==> src/rtl/dptr_pipe.sv <==
// rtl/dptr_pipe.sv - pipelined R-type datapath with forwarding and backpressure
//
// Purpose:
//   This datapath executes one MIPS R-format instruction per cycle. It has an
//   input register, an ID stage (decode and register read with forwarding), an
//   EX stage (ALU), an EX result register and a WB output register. An
//   instruction accepted at edge N is presented at edge N+3.
//   A single stall condition (out_valid && !out_ready) freezes every stage.
//   The architectural register file commits from the WB register on the
//   output transfer edge.
//
// Optional feature:
//   DPTR_SHIFT_EN - adds sll / srl / sra (funct 000000 / 000010 / 000011).
//   If the macro is undefined, those functs are reported as illegal.
//
// Ports:
//   clk        rising-edge clock
//   rst        asynchronous active-high reset
//   in_valid   instruction valid
//   in_ready   datapath accepts an instruction this cycle
//   instr      [31:26] op, [25:21] rs, [20:16] rt, [15:11] rd, [10:6] shamt, [5:0] funct
//   out_valid  result present
//   out_ready  consumer accepts the result
//   out_rd     destination register of the result
//   out_data   ALU result (0 when illegal)
//   zflag      out_data == 0
//   err        instruction was illegal

module dptr_pipe #(
  parameter int DATA_W = 32,
  parameter int REG_N  = 32
) (
  input  logic              clk,
  input  logic              rst,
  input  logic              in_valid,
  output logic              in_ready,
  input  logic [31:0]       instr,
  output logic              out_valid,
  input  logic              out_ready,
  output logic [4:0]        out_rd,
  output logic [DATA_W-1:0] out_data,
  output logic              zflag,
  output logic              err
);

  localparam int         IDX_W   = (REG_N > 1) ? $clog2(REG_N) : 1;
  localparam logic [5:0] REG_N_L = 6'(REG_N);

  localparam logic [5:0] F_ADD = 6'b100000;
  localparam logic [5:0] F_SUB = 6'b100010;
  localparam logic [5:0] F_AND = 6'b100100;
  localparam logic [5:0] F_OR  = 6'b100101;
  localparam logic [5:0] F_NOR = 6'b100111;
  localparam logic [5:0] F_SLT = 6'b101010;
`ifdef DPTR_SHIFT_EN
  localparam logic [5:0] F_SLL = 6'b000000;
  localparam logic [5:0] F_SRL = 6'b000010;
  localparam logic [5:0] F_SRA = 6'b000011;
`endif

  // Global pipeline enable: every stage moves together, or none moves.
  logic advance;
  logic out_fire;

  // Input register
  logic        id_valid_q;
  logic [31:0] id_instr_q;

  // ID decode
  logic [5:0]        id_op;
  logic [4:0]        id_rs;
  logic [4:0]        id_rt;
  logic [4:0]        id_rd;
  logic [5:0]        id_funct;
  logic              id_legal;
  logic              id_wen;
  logic [DATA_W-1:0] id_a;
  logic [DATA_W-1:0] id_b;

  // EX stage register
  logic              ex_valid_q;
  logic [DATA_W-1:0] ex_a_q;
  logic [DATA_W-1:0] ex_b_q;
  logic [5:0]        ex_funct_q;
  logic [4:0]        ex_rd_q;
  logic              ex_err_q;
  logic              ex_wen_q;
`ifdef DPTR_SHIFT_EN
  logic [4:0]        ex_shamt_q;
`endif
  logic [DATA_W-1:0] ex_res;
  logic              ex_z;

  // EX result register
  logic              wb_valid_q;
  logic [DATA_W-1:0] wb_data_q;
  logic              wb_z_q;
  logic [4:0]        wb_rd_q;
  logic              wb_err_q;
  logic              wb_wen_q;

  // WB output register
  logic              out_valid_q;
  logic [DATA_W-1:0] out_data_q;
  logic              out_z_q;
  logic [4:0]        out_rd_q;
  logic              out_err_q;
  logic              out_wen_q;

  // Architectural registers; entry 0 is reset to 0 and is never written.
  logic [DATA_W-1:0] rf_q [REG_N];

  assign advance  = !(out_valid_q && !out_ready);
  assign in_ready = advance;
  assign out_fire = out_valid_q && out_ready;

  // ---------------------------------------------------------------- input
  always_ff @(posedge clk or posedge rst) begin
    if (rst) begin
      id_valid_q <= 1'b0;
      id_instr_q <= '0;
    end else if (advance) begin
      id_valid_q <= in_valid;
      if (in_valid) begin
        id_instr_q <= instr;
      end
    end
  end

  // ------------------------------------------------------------------- ID
  assign id_op    = id_instr_q[31:26];
  assign id_rs    = id_instr_q[25:21];
  assign id_rt    = id_instr_q[20:16];
  assign id_rd    = id_instr_q[15:11];
  assign id_funct = id_instr_q[5:0];

`ifndef DPTR_SHIFT_EN
  logic unused_shamt;
  assign unused_shamt = ^id_instr_q[10:6];
`endif

  always_comb begin
    id_legal = 1'b0;
    if (id_op == 6'd0) begin
      case (id_funct)
        F_ADD, F_SUB, F_AND, F_OR, F_NOR, F_SLT: id_legal = 1'b1;
`ifdef DPTR_SHIFT_EN
        F_SLL, F_SRL, F_SRA:                     id_legal = 1'b1;
`endif
        default:                                 id_legal = 1'b0;
      endcase
    end
  end

  // The write-enable is resolved here and carried along the pipe. Forwarding
  // and commit then use a single bit, so illegal ops, rd=0 and out-of-range
  // rd never match a reader.
  assign id_wen = id_valid_q && id_legal && (id_rd != 5'd0) && ({1'b0, id_rd} < REG_N_L);

  // Youngest producer wins: the ALU output of the EX stage, then the EX result
  // register, then the WB register (which is also being committed on this
  // edge if the output transfers), and finally the register file.
  function automatic logic [DATA_W-1:0] read_fwd(input logic [4:0] idx);
    logic [DATA_W-1:0] v;
    if (idx == 5'd0 || {1'b0, idx} >= REG_N_L) begin
      v = '0;
    end else if (ex_wen_q && ex_rd_q == idx) begin
      v = ex_res;
    end else if (wb_wen_q && wb_rd_q == idx) begin
      v = wb_data_q;
    end else if (out_wen_q && out_rd_q == idx) begin
      v = out_data_q;
    end else begin
      v = rf_q[idx[IDX_W-1:0]];
    end
    return v;
  endfunction

  always_comb begin
    id_a = read_fwd(id_rs);
    id_b = read_fwd(id_rt);
  end

  always_ff @(posedge clk or posedge rst) begin
    if (rst) begin
      ex_valid_q <= 1'b0;
      ex_a_q     <= '0;
      ex_b_q     <= '0;
      ex_funct_q <= '0;
      ex_rd_q    <= '0;
      ex_err_q   <= 1'b0;
      ex_wen_q   <= 1'b0;
`ifdef DPTR_SHIFT_EN
      ex_shamt_q <= '0;
`endif
    end else if (advance) begin
      ex_valid_q <= id_valid_q;
      ex_a_q     <= id_a;
      ex_b_q     <= id_b;
      ex_funct_q <= id_funct;
      ex_rd_q    <= id_rd;
      ex_err_q   <= !id_legal;
      ex_wen_q   <= id_wen;
`ifdef DPTR_SHIFT_EN
      ex_shamt_q <= id_instr_q[10:6];
`endif
    end
  end

  // ------------------------------------------------------------------- EX
  // An illegal op produces 0, so zflag comes out as 1 without a special case.
  always_comb begin
    ex_res = '0;
    if (!ex_err_q) begin
      case (ex_funct_q)
        F_ADD:   ex_res = ex_a_q + ex_b_q;
        F_SUB:   ex_res = ex_a_q - ex_b_q;
        F_AND:   ex_res = ex_a_q & ex_b_q;
        F_OR:    ex_res = ex_a_q | ex_b_q;
        F_NOR:   ex_res = ~(ex_a_q | ex_b_q);
        F_SLT:   ex_res = {{(DATA_W-1){1'b0}}, ($signed(ex_a_q) < $signed(ex_b_q))};
`ifdef DPTR_SHIFT_EN
        // Shifts of DATA_W or more fall out as 0 / sign-fill on their own.
        F_SLL:   ex_res = ex_b_q << ex_shamt_q;
        F_SRL:   ex_res = ex_b_q >> ex_shamt_q;
        F_SRA:   ex_res = $signed(ex_b_q) >>> ex_shamt_q;
`endif
        default: ex_res = '0;
      endcase
    end
  end

  assign ex_z = (ex_res == '0);

  always_ff @(posedge clk or posedge rst) begin
    if (rst) begin
      wb_valid_q <= 1'b0;
      wb_data_q  <= '0;
      wb_z_q     <= 1'b0;
      wb_rd_q    <= '0;
      wb_err_q   <= 1'b0;
      wb_wen_q   <= 1'b0;
    end else if (advance) begin
      wb_valid_q <= ex_valid_q;
      wb_data_q  <= ex_res;
      wb_z_q     <= ex_z;
      wb_rd_q    <= ex_rd_q;
      wb_err_q   <= ex_err_q;
      wb_wen_q   <= ex_wen_q;
    end
  end

  // ------------------------------------------------------------------- WB
  always_ff @(posedge clk or posedge rst) begin
    if (rst) begin
      out_valid_q <= 1'b0;
      out_data_q  <= '0;
      out_z_q     <= 1'b0;
      out_rd_q    <= '0;
      out_err_q   <= 1'b0;
      out_wen_q   <= 1'b0;
    end else if (advance) begin
      out_valid_q <= wb_valid_q;
      out_data_q  <= wb_data_q;
      out_z_q     <= wb_z_q;
      out_rd_q    <= wb_rd_q;
      out_err_q   <= wb_err_q;
      out_wen_q   <= wb_wen_q;
    end
  end

  // Commit happens on the output transfer edge, so a stalled result is not
  // yet architectural. Readers still see it through forwarding.
  always_ff @(posedge clk or posedge rst) begin
    if (rst) begin
      for (int i = 0; i < REG_N; i++) begin
        rf_q[i] <= DATA_W'(i);
      end
    end else if (out_fire && out_wen_q) begin
      rf_q[out_rd_q[IDX_W-1:0]] <= out_data_q;
    end
  end

  assign out_valid = out_valid_q;
  assign out_rd    = out_rd_q;
  assign out_data  = out_data_q;
  assign zflag     = out_z_q;
  assign err       = out_err_q;

endmodule

==> config.mk <==
export PLATFORM = asap7
export DESIGN_NAME = dptr_pipe
export DESIGN_NICKNAME = d
export VERILOG_FILES = /design/src/rtl/dptr_pipe.sv
export SDC_FILE = /design/constraint.sdc
export NUM_CORES = 2
export LEC_CHECK = 0
export CAP_MARGIN = 30
export CORE_MARGIN = 1
export CORE_UTILIZATION = 32
export CORNER = TC
export DETAILED_ROUTE_END_ITERATION = 7
export DONT_BUFFER_PORTS = 1
export GPL_TIMING_DRIVEN = 0
export PLACE_DENSITY = 0.51
export SLEW_MARGIN = 25
export SYNTH_ARGS = -nofsm -noshare
export SYNTH_HDL_FRONTEND = slang
export SYNTH_SLANG_ARGS = --single-unit
==> constraint.sdc <==
# times in ps, capacitances in fF
create_clock -name clk -period 15020 [get_ports clk]
set_input_delay 1502 -clock clk [delete_from_list [all_inputs] [get_ports clk]]
set_output_delay 1502 -clock clk [all_outputs]
set_load 0.5 [all_outputs]
Word level (Yosys, flattened, before mapping)
Cells that the tools add are included.
{"block": "word_totals", "ff_bits": 1217, "latch_bits": 0, "ramBits": 0, "mem_bits_ro": 0, "n_memories": 0}
{"block": "op_classes", "add_sub_neg": 2, "mul": 0, "div_mod_pow": 0, "magnitude_cmp": 5, "n_eq_ne": 18, "shifts": 0, "muxes": 21, "bitwise_logic": 7, "n_reduce_logical": 22}
{"operator": "bitwise mux 1024 bit", "count": 1}
{"operator": "2-to-1 mux 32 bit", "count": 14}
{"operator": "binary-select mux 32 bit (select 5 bit)", "count": 2}
{"operator": "case mux 32 bit (6 select lines)", "count": 1}
{"operator": "demux 32 bit (select 5 bit)", "count": 1}
{"operator": "equality test 6 bit, second input constant", "count": 12}
{"operator": "adder 32 bit", "count": 1}
{"operator": "AND 32 bit", "count": 1}
{"operator": "zero test 32 bit", "count": 1}
{"operator": "< comparator 32 bit", "count": 1}
{"operator": "inverter 32 bit", "count": 1}
{"operator": "bitwise OR 32 bit", "count": 1}
{"operator": "subtractor 32 bit", "count": 1}
{"operator": "equality test 5 bit", "count": 6}
{"operator": "greater-or-equal comparator 6 bit, second input constant", "count": 3}
{"operator": "inverter 5 -> 6 bit", "count": 3}
{"operator": "logical AND 1 bit", "count": 12}
{"operator": "zero test 5 bit", "count": 2}
{"operator": "zero test 6 bit", "count": 1}
{"operator": "< comparator 6 x 1 -> 1 bit, second input constant", "count": 1}
{"operator": "OR reduction 6 bit", "count": 1}
{"operator": "nonzero test 5 bit", "count": 1}
{"operator": "zero test 1 bit", "count": 3}
{"operator": "2-to-1 mux 1 bit", "count": 2}
{"operator": "2 further kinds", "count": 2}

Longest topological paths before layout
{"block": "logic_depth", "depth_word": 8, "depth_mapped": 25, "ltp_nobuf": 23}

Worst setup path after synthesis
No wires, ideal clock.
{"block": "synth_path", "kind": "input -> output", "startpoint": "input out_ready", "endpoint": "output in_ready", "arrival_ps": 1654.2, "slack_ps": 11863.8, "cell_stages": 5, "path_buffers": 3, "path_cell_list": "BUFx2 -> NOR2x1 -> INVx1 -> BUFx2 -> BUFx2"}
{"block": "synth_via", "elab_chain_cells": 3}
{"element": "from (decl)", "line": "39", "text": "input logic out_ready,"}
{"element": "zero test 1 bit", "line": "113", "text": "assign advance = !(out_valid_q && !out_ready);"}
{"element": "logical AND 1 bit", "line": "113"}
{"element": "zero test 1 bit", "line": "113"}
{"element": "to (decl)", "line": "36", "text": "output logic in_ready,"}
Every way passes these cells.

==> flow_summary.yaml <==
run_status:
  outcome: "complete, no violations"
detailed_routing:
  routed_wl_um: 62100
  wl_m3_um: 27600
  wl_per_cell_um: 5.58
  routed.top_layer: "M6"
  m2Wirelength_um: 19100
  vias: 111000
  m4_length_um: 11900
  remaining_drc_errors: 0
  drt_iter0_markers: 3352
  first_pass_iters: 5
  antenna_left: 0
  vias_per_cell: 10.0
final_layout:
  area_growth_pct: 10.8
  fin_util_pct: 35.5
  nNetsFinal: 10400
  n_antenna_cell: 0
  drive_gt1_share_pct: 40.4
job:
  max-cap-violations: 0
sta:
  final-hold-violation-count: 0
  setup_violations: 0
  slew_viol_final: 0
  tns_ps: 0
  relSlewSlack_pct: 43.8
  max_freq_mhz: 310
  rsz0062_at_grt: "false"
  worst_hold_slack_ps: 55.5
  fin_skew_ps: 14.9
  worst_slew_pin_slew_ps: 180
  period_needed_ps: 3222
  fin_crit_sh_pct: 21.5
  setup_slack_ps: 11798
clock_network:
  cts_hold_buf: 0
  cts_tree: "built"
  numCtsBuffers: 75
  clock_latency_ps: 112
  htree_levels: 3
  cts-root-buf: "BUFx16f"
  cts_num_sinks: 1212
  cts_setup_buffers: 0
  cts.repair.resized: 0
  ctsLongestPathBuffers: 3
  clk_pin_slew_ps: 16
power_and_ir_drop:
  vdd_drop_max_mv: 0.157
  leakagePower_nw: 1040
  power_per_cell_area_nw_per_um2: 509
synth:
  synth-main-ff-cell: "DFFASRHQNx1"
  synth_seq_area_share_pct: 38.8
  synthArstFlopShare_pct: 100
  ys_top_cells_by_area: "DFFASRHQNx1, AO21x1, OA21x2"
  ys_ff_latch: 1212
  syn_area_per_cell_um2: 0.131
  yosys_warnings: 1
  synth_top_cell_area_share_pct: 38.8
  netlist_area_um2: 1180
  yosys.area.top_type: "DFFASRHQNx1"
  ys_types: 46
  netlist_instances: 9062
critical_path:
  critPathKind: "input port to output port"
  critPathMaxFanout: 10
  worst_setup_path_start_kind: "input port"
  required_ps: 13518
  arrival_ps: 1720
  critical_path.endpoint_type: "output port"
global_routing:
  overflow: 0
  grt_max_degree: 44
  grt_pass1_wl_um: 77900
  grt_usage_pct: 17.9
  grt_pass1_vias: 85700
floorplanning:
  num_rows: 225
  die_height_um: 62.8
  die_w_um: 62.8
  coreArea_um2: 3690
  start_util_pct: 32.1
  die_area_um2: 3950
  ios: 77
place:
  gp_congestion: 0.722
  dpl_worst_slack_ps: 11797
  dp_hpwl_um: 46300
  portBuffers: 0
hold_path:
  hold_path.class: "flop to flop"
[kinds of logic (layout without fill, tap and decap cells)]
| family | after synthesis | after routing | share of synthesized area [%] |
|---|---|---|---|
| compound gates | 3737 | 3737 | 31.8 |
| xor+xnor | 102 | 102 | 1.39 |
| fa+ha+maj | 43 | 43 | 0.495 |
| buf+inv | 1167 | 1338 | 6.65 |
| other cells | 1 | 1212 | 0.00369 |
| simple gates | 2800 | 2800 | 20.8 |
| flops | 1212 | 1212 | 38.8 |
[cell type report]
cell class	count	area, um2
Fill cell	17800	2380
Multi-Input combinational cell	6682	646
Sequential cell	1212	459
Buffer	923	68.0
Tie cell	1212	53.0
Clock buffer	109	39.1
Tap cell	677	19.7
Timing Repair Buffer	35	13.6
Inverter	244	10.7
Clock inverter	27	2.60
[critical path, stage by stage]
cell    delay (ps)
BUFx2           34
NOR2x1          29
INVx1           36
BUFx2           55
BUFx2           58
[per-layer routing]
metal	vias to the layer above	global-route usage (%)
M7	-	0
M6	0	0.0482
M5	199	5.70
M4	2025	12.6
M3	13000	34.0
M2	63200	36.4
M1	32700	-
[where the power goes]
group	internal [mW]	leakage, nW	switching, mW
clock network	0.0590	65.5	0.0393
logic	0.178	748	0.202
registers	0.148	225	0.0417
[cell usage after synthesis, types with 9 or more instances]
master / count
AO21x1: 1564
AO22x1: 23
XOR2x2: 32
AO221x1: 36
NAND2x1: 1204
AND3x1: 109
OAI22x1: 15
AND2x2: 759
DFFASRHQNx1: 1212
OAI21x1: 78
BUFx3: 9
OR4x1: 20
OA21x2: 1254
OA211x2: 615
INVx1: 244
AND4x1: 26
AOI21x1: 50
XNOR2x2: 66
OA222x2: 11
BUFx2: 903
OR2x2: 316
OR3x1: 285
AO32x1: 49
NOR2x1: 56
OA22x2: 11
MAJx2: 40
[sequential cells by signal, indices dropped and copies added (netlist names), 5 cells and up]
register / flops
rf_q: 1024
out_data: 32
id_instr_q: 27
wb_rd_q: 5
ex_b_q: 32
wb_data_q: 32
ex_funct_q: 6
ex_a_q: 32
out_rd: 5
ex_rd_q: 5
[cell usage in the layout (no fill, tap or decap), types with 78 or more instances in the layout]
cell	count
AO21x1	1564
AND3x1	109
OAI21x1	78
BUFx2	912
OA211x2	615
AND2x2	759
INVx1	243
BUFx24	98
OR3x1	285
DFFASRHQNx1	1212
OR2x2	316
TIEHIx1	1212
OA21x2	1254
NAND2x1	1204
[metrics by stage]
step           std cells  power, mW  area (um2)
2_1_floorplan      10300      0.471        1240
3_3_place_gp       11000      0.564        1260
3_5_place_dp       11000      0.555        1270
4_1_cts            11100      0.651        1310
5_1_grt            11100      0.673        1310
6_report           11100      0.668        1310
[final timing paths]
path | start | endpoint | slack, ps | cells past startpoint
max in group asynchronous | rst | rf_q[33] | 13209 | 8
worst max register to register | ex_a_q[1] | wb_z_q | 14125 | 24
worst max-delay path | out_ready | in_ready | 11798 | 5
worst min-delay path | wb_valid_q | out_valid | 55 | 1
worst min register to register | wb_valid_q | out_valid | 55 | 1
min in group asynchronous | rst | rf_q[1014] | 1385 | 1
Power figures use the tool's default switching activity.
